### src/rtl/iter_shifter_mips_if.sv
// iter_shifter_mips_if: start/busy/done request bus between the ALU control FSM (master) and the iterative shifter (slave)
//  start, op, shamt, in0 : request from master; busy, done, out : status and result from slave
interface iter_shifter_mips_if #(
  parameter int WIDTH   = 32,
  parameter int SHAMT_W = 5
);
  logic               start;
  logic [1:0]         op;
  logic [SHAMT_W-1:0] shamt;
  logic [WIDTH-1:0]   in0;
  logic               busy;
  logic               done;
  logic [WIDTH-1:0]   out;
  modport master (output start, op, shamt, in0, input busy, done, out);
  modport slave  (input start, op, shamt, in0, output busy, done, out);
endinterface

### src/rtl/iter_shifter_mips.sv
// iter_shifter_mips: multi-cycle SLL/SRL/SRA(/ROTR) unit moving 2 bit positions per cycle plus a final 1-bit step for odd counts
//  clk, rst : clock, synchronous active-high reset
//  sh_if    : slave side of iter_shifter_mips_if (start/op/shamt/in0 in, busy/done/out out)
//  ITER_SHIFTER_ROTATE_EN : when defined op=11 rotates right, otherwise op=11 is SRL
module iter_shifter_mips #(
  parameter int WIDTH   = 32,
  parameter int SHAMT_W = 5
) (
  input  logic                clk,
  input  logic                rst,
  iter_shifter_mips_if.slave  sh_if
);
  typedef enum logic [1:0] {IDLE, SHIFT, DONE} state_t;
  state_t             state_q, state_d;
  logic [WIDTH-1:0]   data_q, data_d, out_q, out_d;
  logic [SHAMT_W-1:0] cnt_q, cnt_d;
  logic [1:0]         op_q, op_d;
  logic               two;
  logic [WIDTH-1:0]   sll_r, srl_r, sra_r, shr_r, step_r;
  assign two   = cnt_q >= SHAMT_W'(2);
  assign sll_r = two ? {data_q[WIDTH-3:0], 2'b00} : {data_q[WIDTH-2:0], 1'b0};
  assign srl_r = two ? {2'b00, data_q[WIDTH-1:2]} : {1'b0, data_q[WIDTH-1:1]};
  // the MSB of data_q never changes under SRA, so it still carries the latched sign
  assign sra_r = two ? {{2{data_q[WIDTH-1]}}, data_q[WIDTH-1:2]} : {data_q[WIDTH-1], data_q[WIDTH-1:1]};
`ifdef ITER_SHIFTER_ROTATE_EN
  logic [WIDTH-1:0] rot_r;
  assign rot_r = two ? {data_q[1:0], data_q[WIDTH-1:2]} : {data_q[0], data_q[WIDTH-1:1]};
  assign shr_r = op_q == 2'b11 ? rot_r : srl_r;
`else
  assign shr_r = srl_r;
`endif
  assign step_r = op_q == 2'b00 ? sll_r : op_q == 2'b10 ? sra_r : shr_r;
  always_comb begin
    state_d = state_q;
    data_d  = data_q;
    out_d   = out_q;
    cnt_d   = cnt_q;
    op_d    = op_q;
    if (state_q == SHIFT) begin
      data_d = step_r;
      cnt_d  = cnt_q - (two ? SHAMT_W'(2) : SHAMT_W'(1));
      if (cnt_d == '0) begin
        state_d = DONE;
        out_d   = step_r;
      end
    end else if (sh_if.start) begin
      data_d  = sh_if.in0;
      op_d    = sh_if.op;
      cnt_d   = sh_if.shamt;
      state_d = sh_if.shamt == '0 ? DONE : SHIFT;
      out_d   = sh_if.shamt == '0 ? sh_if.in0 : out_q;
    end else begin
      state_d = IDLE;
    end
  end
  always_ff @(posedge clk) begin
    if (rst) begin
      state_q <= IDLE;
      data_q  <= '0;
      out_q   <= '0;
      cnt_q   <= '0;
      op_q    <= '0;
    end else begin
      state_q <= state_d;
      data_q  <= data_d;
      out_q   <= out_d;
      cnt_q   <= cnt_d;
      op_q    <= op_d;
    end
  end
  assign sh_if.busy = state_q == SHIFT;
  assign sh_if.done = state_q == DONE;
  assign sh_if.out  = out_q;
endmodule
### src/flat_wrapper.sv
// flat-port wrapper written by rule: the top's interface ports become plain ports
module iter_shifter_mips_flat 
#(
  parameter int WIDTH   = 32,
  parameter int SHAMT_W = 5
)
  (clk, rst, sh_if_start, sh_if_op, sh_if_shamt, sh_if_in0, sh_if_busy, sh_if_done, sh_if_out);
  iter_shifter_mips_if #(.WIDTH(WIDTH), .SHAMT_W(SHAMT_W)) sh_if_i ();
  input  logic clk;
  input  logic rst;
  input wire logic [$bits(sh_if_i.start)-1:0] sh_if_start;
  input wire logic [$bits(sh_if_i.op)-1:0] sh_if_op;
  input wire logic [$bits(sh_if_i.shamt)-1:0] sh_if_shamt;
  input wire logic [$bits(sh_if_i.in0)-1:0] sh_if_in0;
  output wire logic [$bits(sh_if_i.busy)-1:0] sh_if_busy;
  output wire logic [$bits(sh_if_i.done)-1:0] sh_if_done;
  output wire logic [$bits(sh_if_i.out)-1:0] sh_if_out;
  assign sh_if_i.start = sh_if_start;
  assign sh_if_i.op = sh_if_op;
  assign sh_if_i.shamt = sh_if_shamt;
  assign sh_if_i.in0 = sh_if_in0;
  assign sh_if_busy = sh_if_i.busy;
  assign sh_if_done = sh_if_i.done;
  assign sh_if_out = sh_if_i.out;
  iter_shifter_mips #(.WIDTH(WIDTH), .SHAMT_W(SHAMT_W)) u_core (.clk(clk), .rst(rst), .sh_if(sh_if_i));
endmodule
### config.mk
export PLATFORM = ihp-sg13g2
export DESIGN_NAME = iter_shifter_mips_flat
export DESIGN_NICKNAME = d
export VERILOG_FILES = /design/src/rtl/iter_shifter_mips_if.sv /design/src/rtl/iter_shifter_mips.sv /design/src/flat_wrapper.sv
export SDC_FILE = /design/constraint.sdc
export NUM_CORES = 1
export LEC_CHECK = 0
export ABC_AREA = 1
export BUFFER_PORTS_ARGS = -buffer_cell sg13g2_buf_2
export CORE_MARGIN = 18
export CORE_UTILIZATION = 55
export CTS_CLUSTER_SIZE = 5
export DETAILED_ROUTE_END_ITERATION = 10
export GPL_TIMING_DRIVEN = 1
export HOLD_SLACK_MARGIN = 0.15
export PLACE_DENSITY = 0.78
export SYNTH_ARGS = -nofsm -noshare
export SYNTH_HDL_FRONTEND = slang
export SYNTH_SLANG_ARGS = --single-unit
### constraint.sdc
create_clock -name clk -period 1.47 [get_ports clk]
set_input_delay 0.147 -clock clk [delete_from_list [all_inputs] [get_ports clk]]
set_output_delay 0.147 -clock clk [all_outputs]
set_load 0.02 [all_outputs]
==> flow_metrics.tcl, run 1 <==
set metrics [dict create \
    drtPass1Iterations 5 \
    hold_path.class "input pin to flip-flop" \
    tap_cells 0 \
    power.density_nw_per_um2 601 \
    p_sw_mw 1.83 \
    yosysTopAreaCell "dfrbpq_1" \
    timing.final.crit_period_ns 1.38 \
    cts_root_buf "buf_4" \
    n_antenna_cell 0 \
    num-nets-final 970 \
    status "complete, but fails checks" \
    fmax_mhz 727 \
    cts_buffer_depth 2 \
    synth_warnings 1 \
    crit_type "flip-flop to flip-flop" \
    endpoint_kind "flip-flop" \
    worst_slew_pin_slew_ns 0.193 \
    drv_cap 0 \
    syn_avg_cell_area_sq_um 12.2 \
    path_buf_inv 2 \
    crit_family "simple AND/OR/NAND/NOR gates" \
    cp_common_cell "nand2_1" \
    multi_input_area_sq_um 4210 \
    syn-instance-count 693 \
    cts_tree "done" \
    ios 76 \
    drt_iter0_markers 382 \
    regToRegSetupSlack_ns 0.09 \
    metal2_length_microns 9770 \
    setup_ws_ns 0.0943 \
    startpoint_type "flip-flop" \
    violations "fanout limit" \
    power.internal_mw 4.72 \
    clk_latency_ns 0.34 \
    synth_area_leaders "dfrbpq_1 42%, nand2_1 22%, nor2_1 9.3%, nand4_1 3.9%, o21ai_1 3.7%" \
    gr-total-overflow 0 \
    yosys-top-cells-count "253 x nand2_1, 109 x nor2_1, 73 x dfrbpq_1, 46 x inv_1, 35 x o21ai_1" \
    hold_viol_final 0 \
    wl_microns 18500 \
    cp_data_required_time_ns 1.69 \
    synth_seq_area_share_pct 42.2 \
    grt_pass1_wl_microns 30100 \
    wl_per_cell_microns 19.8 \
    pwr-share-clk_pct 21.5 \
    seqCellArea_sq_um 3580 \
    leakage_nw 311 \
    htree_levels 4 \
    hold_slack_ns 0.148 \
    drt-vias-per-instance 5.37 \
    clk_pin_slew_ns 0.03 \
    portBuffers 75 \
    dpl.hpwl_microns 13900 \
    synthDominantCellAreaShare_pct 42.2 \
    setup_viol 0 \
    p_sw_share_pct 28.0 \
    synth_most_common_cell "nand2_1" \
    netlist_area_sq_um 8470 \
    critical_path.max_fanout 8 \
    drc_errors 0 \
    grt_util_all_layers_pct 9.92 \
    wl_metal4_microns 1030 \
    critPathArrivalTime_ns 1.59 \
    ant_nets 0 \
    clkSinkCount 73 \
    synth-main-ff-cell "dfrbpq_1" \
    drv_fanout 1 \
    antenna_found_initial 0 \
    worst_path_max_delay_cell "dfrbpq_2" \
    period_share_pct 93.6 \
    grt_pass1_vias 5053 \
    area_growth_pct 28.8 \
    vias 5008 \
    p_comb_share_pct 28.6 \
    synth.distinct_cells 24 \
    p_total_mw 6.55 \
    p_seq_share_pct 49.9 \
    crit_chain "nor2_2 -> nand3_1 -> buf_2 -> buf_2 -> nand2_1 -> nand2_1 -> nand2_1 -> nand3_1 -> nor2b_1 -> nor2_1" \
    fp.dieW_microns 160 \
    wl_metal3_microns 7650 \
    pre_cts_ws_ns 0.0516 \
    floorplan.core_area_sq_um 15000 \
    die-height_microns 160 \
    start_util_pct 56.5 \
    fin_worst_skew_ns 0.00349 \
    dieArea_sq_um 25600 \
    grt_max_degree 17 \
    fin_util_pct 72.8 \
    relSlewSlack_pct 92.3 \
    max_stage_delay_ns 0.19 \
    synth-seq-cells 73 \
    max-vdd-ir-drop_v 0.0118 \
    gp_congestion 0.520 \
    cts_buffers 17 \
    layout-drive-gt1-share_pct 13.1 \
    rows 32 \
    final.fill_count 763 \
    drv_slew 0 \
]
state kept, by name (all words and copies together) (netlist names):
name              count
u_core.data_q        32
u_core.sh_if.out     32
u_core.state_q        2
u_core.cnt_q          5
u_core.op_q           2
per-layer routing:
layer | global-route usage, % | share of wire [%] | vias to the layer above
Metal1 | - | - | 2633
Metal2 | 26.6 | 53 | 2164
Metal3 | 14.5 | 41 | 201
Metal4 | 0.0887 | 5.6 | 10
Metal5 | 0 | 0.18 | -
layout make-up:
| type | count | share of cell area, % |
|---|---|---|
| tie cells | 73 | 4.86 |
| clock buffers | 17 | 3.59 |
| flip-flops and latches | 73 | 32.8 |
| clock inverters | 7 | 0.349 |
| inverters | 49 | 2.50 |
| multi-input cells | 526 | 38.6 |
| repair buffers | 188 | 17.3 |
repair_timing:
item,in CTS,in global routing
setup buffers,0,12
resized for setup,0,17
hold endpoints to repair,49,0
setup endpoints to repair,0,47
hold buffers,33,0
logic make-up (layout without fill, tap and decap cells):
| kind of cell | Yosys count | count (layout) | synth area share [%] |
|---|---|---|---|
| XOR/XNOR | 1 | 1 | 0.171 |
| other | 1 | 73 | 0.0857 |
| buffers and inverters | 93 | 261 | 8.14 |
| AO/OA/AOI/OAI | 56 | 56 | 6.08 |
| flip-flops | 73 | 73 | 42.2 |
| AND/OR/NAND/NOR | 469 | 469 | 43.3 |
worst register-to-register path: stages (launching register included):
cell and delay (ns):
dfrbpq_2 0.19, nor2_2 0.10, nand3_1 0.19, buf_2 0.16, buf_2 0.13, nand2_1 0.06, nand2_1 0.06, nand2_1 0.05
nand3_1 0.16, nor2b_1 0.09, nor2_1 0.05
through the flow:
| step | area [sq um] | cells | setup TNS, ns |
|---|---|---|---|
| floorplan | 8990 | 765 | 0 |
| global placement | 9780 | 862 | 0 |
| detailed placement | 9790 | 864 | 0 |
| CTS | 10800 | 921 | 0 |
| global route | 10900 | 933 | -0.0297 |
| finish | 10900 | 933 | 0 |
cell usage in the layout (no fill, tap or decap), drive strengths merged, types with 2 or more instances in the layout:
cell type    count
dfrbpq          73
nand2          254
o21ai           35
tiehi           73
nor2           111
a21oi           17
dlygate4sd3     33
buf            172
a22oi            4
nor2b           32
nand2b           5
nand4           30
inv             56
nor3             2
nand3           34
path summary, 6_finish.rpt:
path                    from  cells after the start                    to
max          u_core.cnt_q[3]                     10  u_core.sh_if.out[17]
min            sh_if_in0[23]                      5     u_core.data_q[23]
max reg2reg  u_core.cnt_q[3]                     10  u_core.sh_if.out[17]
min reg2reg  u_core.cnt_q[4]                      2       u_core.cnt_q[4]
power groups by stage:
| stage | clock [mW] | sequential, mW | combinational (mW) |
|---|---|---|---|
| global placement | 0 | 3.29 | 1.68 |
| CTS | 1.43 | 3.27 | 1.79 |
| finish | 1.41 | 3.27 | 1.88 |
| detailed placement | 0 | 3.29 | 1.72 |
| global route | 1.52 | 3.30 | 2.10 |
| floorplan | 0 | 3.36 | 1.13 |
No activity file was read; power rests on OpenSTA's default activity.
==> run 2, diff against run 1 <==
clock period = 1.55 ns   (was 1.47 ns; I/O delays follow)
==> run 2 against run 1 <==
  * Sequential power down 5%
  * The flow still finishes with violations (fanout limit)
  * Combinational power down 7%
  * First-iteration DRC count up 1.6%
  * Worst hold slack better by 0.0074 ns
==> flow_metrics.tcl, run 2 (synthesis results as in run 1) <==
set metrics [dict create \
    timing.final.crit_period_ns 1.43 \
    relSlewSlack_pct 92.0 \
    grt_pass1_vias 4891 \
    grt_util_all_layers_pct 9.75 \
    dieArea_sq_um 25600 \
    portBuffers 75 \
    drv_cap 0 \
    floorplan.core_area_sq_um 15000 \
    leakage_nw 309 \
    endpoint_kind "flip-flop" \
    die-height_microns 160 \
    cts_root_buf "buf_4" \
    cp-endpoint "u_core.sh_if.out[20]" \
    tap_cells 0 \
    dpl.hpwl_microns 14000 \
    p_seq_share_pct 50.3 \
    status "complete, but fails checks" \
    cts_buffer_depth 2 \
    dp_cells 866 \
    start_util_pct 56.5 \
    drv_fanout 1 \
    layout.cells.non_filler 928 \
    p_comb_share_pct 28.2 \
    clk_pin_slew_ns 0.03 \
    final_common_cell "nand2_1" \
    drtPass1Iterations 4 \
    cts_buffers 17 \
    worst_slew_pin_slew_ns 0.200 \
    p_sw_mw 1.72 \
    clk_latency_ns 0.34 \
    layout-drive-gt1-share_pct 12.4 \
    ant_nets 0 \
    regToRegSetupSlack_ns 0.12 \
    p_sw_share_pct 27.8 \
    power.internal_mw 4.46 \
    worstRegToRegCells 12 \
    fin_util_pct 72.4 \
    crit_type "flip-flop to flip-flop" \
    cts_tree "done" \
    vias 4962 \
    rows 32 \
    max-vdd-ir-drop_v 0.0155 \
    num-nets-final 965 \
    violations "fanout limit" \
    r2r_start "u_core.state_q[0]" \
    hold_path.class "input pin to flip-flop" \
    fp.dieW_microns 160 \
    antenna_found_initial 0 \
    drt_iter0_markers 388 \
    htree_levels 4 \
    startpoint_type "flip-flop" \
    fin_tns_setup_ns 0 \
    critPathLaunch "u_core.state_q[0]" \
    wl_per_cell_microns 19.8 \
    hold_slack_ns 0.155 \
    area_growth_pct 28.0 \
    critPathArrivalTime_ns 1.65 \
    power.density_nw_per_um2 569 \
    drt-vias-per-instance 5.35 \
    rsz0062_at_grt "false" \
    p_total_mw 6.17 \
    hold_viol_final 0 \
    grt_max_degree 17 \
    n_antenna_cell 0 \
    drv_slew 0 \
    pwr-share-clk_pct 21.5 \
    drc_errors 0 \
    final_cell_mix "252 x nand2_1, 108 x nor2_1, 85 x buf_2, 73 x dfrbpq_1, 73 x tiehi" \
    clkSinkCount 73 \
    gr-total-overflow 0 \
    grt_pass1_wl_microns 29500 \
    period_share_pct 92.3 \
    ios 76 \
    cp_data_required_time_ns 1.77 \
    r2r-end "u_core.sh_if.out[20]" \
    critical_path.max_fanout 8 \
    wl_microns 18400 \
    fmax_mhz 699 \
    final.fill_count 798 \
    gp_congestion 0.511 \
    fin_worst_skew_ns 0.00972 \
    setup_viol 0 \
]
## run 2: cell types whose count changed in the layout (fill, tap and decap cells not counted)
cell | previous run | this run
buf_1 | 64 | 60
buf_4 | 6 | 3
dfrbpq_1 | 71 | 73
dfrbpq_2 | 2 | 0
dlygate4sd3_1 | 33 | 35
nor2_1 | 106 | 108
nor2_2 | 5 | 3
buf_2 | 84 | 85
buf_8 | 18 | 17
## run 2: area by class of cell
cell class | instances | area, sq um | area share, %
clock buffers | 17 | 392 | 3.61
repair buffers | 183 | 1830 | 16.9
tie cells | 73 | 530 | 4.89
flip-flops and latches | 73 | 3580 | 33.0
multi-input cells | 526 | 4200 | 38.8
inverters | 49 | 272 | 2.51
clock inverters | 7 | 38.1 | 0.351
## run 2: critical path: stages, from the launching register on
cell	delay (ns)
dfrbpq_1	0.20
inv_1	0.05
nor2_2	0.16
nand2_1	0.12
nor2_1	0.17
nor2_2	0.08
nand3_1	0.06
buf_4	0.11
buf_2	0.10
buf_2	0.13
nand2_1	0.07
nand2_1	0.04
nor2_1	0.04
## run 2: through the flow
stage / area (sq um) / worst slack (ns)
after CTS: 10800 / 0.0467
final: 10800 / 0.120
after detailed placement: 9800 / 0.0647
after global routing: 10800 / 0.00762
after floorplan: 8990 / 0.441
after global placement: 9800 / 0.151
## run 2: per-layer routing
layer   track usage, %  vias to the layer above  wire, microns
Metal3            14.3                      184           7450
Metal4           0.231                       10            902
Metal2            25.9                     2149           9960
Metal5               0                        -            101
Metal1               -                     2619              -
## run 2: worst min path at each step
| stage | start | end | slack [ns] | depth (start not counted) |
|---|---|---|---|---|
| after global placement | u_core.cnt_q[4] | u_core.cnt_q[4] | 0.30 | 2 |
| after global routing | sh_if_start | u_core.cnt_q[4] | 0.15 | 4 |
| after detailed placement | u_core.cnt_q[4] | u_core.cnt_q[4] | 0.31 | 2 |
| after CTS | sh_if_in0[3] | u_core.sh_if.out[3] | 0.15 | 5 |
| final | sh_if_start | u_core.cnt_q[4] | 0.16 | 4 |
| after floorplan | u_core.cnt_q[4] | u_core.cnt_q[4] | 0.28 | 2 |
## run 2: repair_timing
item                       in CTS  in global routing
gates resized for setup         0                  6
setup buffers                   0                  3
hold endpoints to repair       47                  1
setup endpoints to repair       0                 41
hold buffers                   34                  1
## run 2: power by group through the flow
stage	logic (mW)	clock network (mW)	registers, mW
after floorplan	1.07	0	3.19
final	1.74	1.33	3.11
after CTS	1.70	1.36	3.10
after detailed placement	1.64	0	3.13
after global placement	1.60	0	3.12
after global routing	1.94	1.43	3.13
==> run 3, diff against run 2 <==
==> constraint.sdc (replaced) <==
create_clock -name clk -period 1.55 [get_ports clk]
set_input_delay 0.3875 -clock clk [delete_from_list [all_inputs] [get_ports clk]]
set_output_delay 0.3875 -clock clk [all_outputs]
set_load 0.02 [all_outputs]
==> run 3 against run 2 <==
  * The run still ends with fanout limit unresolved
  * Worst hold slack better by 0.083 ns
  * Core utilization fell by 3.8 points
  * Clock power about the same
  * Register-to-register slack improved by 0.03 ns
  * Critical path type is now flip-flop to output port
  * Critical endpoint is now sh_if_busy
  * Largest cell class unchanged
  * Highest routed layer unchanged
==> flow_metrics.tcl, run 3 (synthesis results as in run 1) <==
set metrics [dict create \
    clk_pin_slew_ns 0.03 \
    violations "fanout limit" \
    gp_congestion 0.504 \
    dp_cells 863 \
    drt_iter0_markers 428 \
    rows 32 \
    cts_buffer_depth 2 \
    ios 76 \
    final_cell_mix "253 x nand2_1, 108 x nor2_1, 87 x buf_2, 73 x dfrbpq_1, 73 x tiehi" \
    crit_chain "inv_1 -> nor2_2 -> buf_1 -> buf_2 -> buf_2" \
    postCtsSetupBuffers 0 \
    r2r-end "u_core.sh_if.out[15]" \
    cts_root_buf "buf_4" \
    period_share_pct 92.0 \
    p_seq_share_pct 50.9 \
    timing.final.crit_period_ns 1.43 \
    vias 4728 \
    rsz0062_at_grt "false" \
    p_sw_mw 1.69 \
    drt-vias-per-instance 5.33 \
    htree_levels 4 \
    final.fill_count 811 \
    fin_worst_skew_ns 0.00486 \
    crit_cells 5 \
    antenna_found_initial 0 \
    floorplan.core_area_sq_um 15000 \
    fp.dieW_microns 160 \
    holdCritStartpoint "rst" \
    hold_end "u_core.cnt_q[4]" \
    endpoint_kind "output port" \
    drtPass1Iterations 4 \
    area_growth_pct 21.3 \
    cts_buffers 17 \
    crit_type "flip-flop to output port" \
    drv_slew 0 \
    hold_viol_final 0 \
    drc_errors 0 \
    use_metal3_pct 14.3 \
    grt_pass1_vias 4787 \
    setup_viol 0 \
    cts_hold_buf 0 \
    n_antenna_cell 0 \
    global_route.peak_usage_layer "Metal2" \
    dpl.hpwl_microns 13800 \
    power.density_nw_per_um2 593 \
    tap_cells 0 \
    layout.cells.non_filler 887 \
    num-nets-final 924 \
    fmax_mhz 701 \
    start_util_pct 56.5 \
    cp_data_required_time_ns 1.16 \
    critical_path.max_fanout 6 \
    leakage_nw 336 \
    grt_max_degree 17 \
    ant_nets 0 \
    use_metal2_pct 25.0 \
    wl_per_cell_microns 19.6 \
    clkSinkCount 73 \
    drv_fanout 1 \
    power.internal_mw 4.40 \
    grt_util_all_layers_pct 9.54 \
    drv_cap 0 \
    crit_family "buffers and inverters" \
    layout-drive-gt1-share_pct 13.4 \
    clk_latency_ns 0.34 \
    relSlewSlack_pct 91.0 \
    wl_microns 17400 \
    final_common_cell "nand2_1" \
    path_buf_inv 4 \
    max_stage_delay_ns 0.19 \
    r2r_start "u_core.cnt_q[2]" \
    status "complete, but fails checks" \
    worstRegToRegCells 9 \
    worst_slew_pin_slew_ns 0.226 \
    critPathArrivalTime_ns 1.04 \
    grt_pass1_wl_microns 28600 \
    p_sw_share_pct 27.7 \
    cts_tree "done" \
    p_comb_share_pct 27.3 \
    startpoint_type "flip-flop" \
    metal4_usage_pct 0.160 \
    dieArea_sq_um 25600 \
    gr-total-overflow 0 \
    regToRegSetupSlack_ns 0.15 \
    hold_path.class "input pin to flip-flop" \
    portBuffers 75 \
    die-height_microns 160 \
    cp_common_cell "buf_2" \
    fin_tns_setup_ns 0 \
    pwr-share-clk_pct 21.8 \
    max-vdd-ir-drop_v 0.0104 \
    worstHoldPathCells 2 \
    worst_path_max_delay_cell "dfrbpq_1" \
]
run 3: cell types whose count changed in the layout (fill, tap and decap cells not counted):
cell           previous run  this run
nand2_1                 252       253
dlygate4sd3_1            35         0
buf_8                    17        20
nand2_2                   2         1
buf_2                    85        87
buf_1                    60        49
run 3: timing repair:
item / CTS / global route
resized for setup: 1 / 5
endpoints found under the setup margin: 1 / 21
cloned: 0 / 0
pin swaps: 0 / 1
run 3: cell type report:
cell class	count	area, sq um	area share, %
clock buffer	17	392	3.81
clock inverter	7	38.1	0.371
inverter	49	272	2.65
multi-input combinational	526	4200	40.9
sequential	73	3580	34.8
tie	73	530	5.16
timing repair buffer	142	1270	12.3
run 3: worst max-delay path by stage:
stage,from,to,slack [ns]
6_report,u_core.state_q[0],sh_if_busy,0.12
5_1_grt,u_core.cnt_q[2],u_core.sh_if.out[11],0.02
4_1_cts,u_core.state_q[0],sh_if_busy,0.06
3_5_place_dp,sh_if_shamt[3],u_core.sh_if.out[15],0.08
3_3_place_gp,sh_if_shamt[1],u_core.sh_if.out[8],0.11
2_1_floorplan,sh_if_shamt[1],u_core.sh_if.out[21],0.39
run 3: per-layer routing:
| layer | vias up | wire, microns |
|---|---|---|
| Metal4 | 4 | 714 |
| Metal3 | 135 | 7400 |
| Metal5 | - | 49 |
| Metal2 | 2044 | 9250 |
| Metal1 | 2545 | - |
run 3: power groups by stage:
stage / sequential [mW] / combinational, mW / clock [mW]
floorplan: 3.19 / 1.07 / 0
global placement: 3.12 / 1.60 / 0
detailed placement: 3.13 / 1.63 / 0
CTS: 3.10 / 1.65 / 1.37
global route: 3.13 / 1.87 / 1.45
finish: 3.10 / 1.66 / 1.33
run 3: per-stage QoR:
stage                     area [sq um]  hold slack (ns)  total power, mW  util, %  setup WS [ns]
after global placement            9830            0.297             4.72     65.6          0.113
after global routing             10300            0.210             6.44     68.6         0.0171
final                            10300            0.238             6.09     68.6          0.124
after floorplan                   8990            0.283             4.26        -          0.391
after detailed placement          9830            0.305             4.76     65.6         0.0755
after CTS                        10300            0.215             6.12     68.5         0.0622
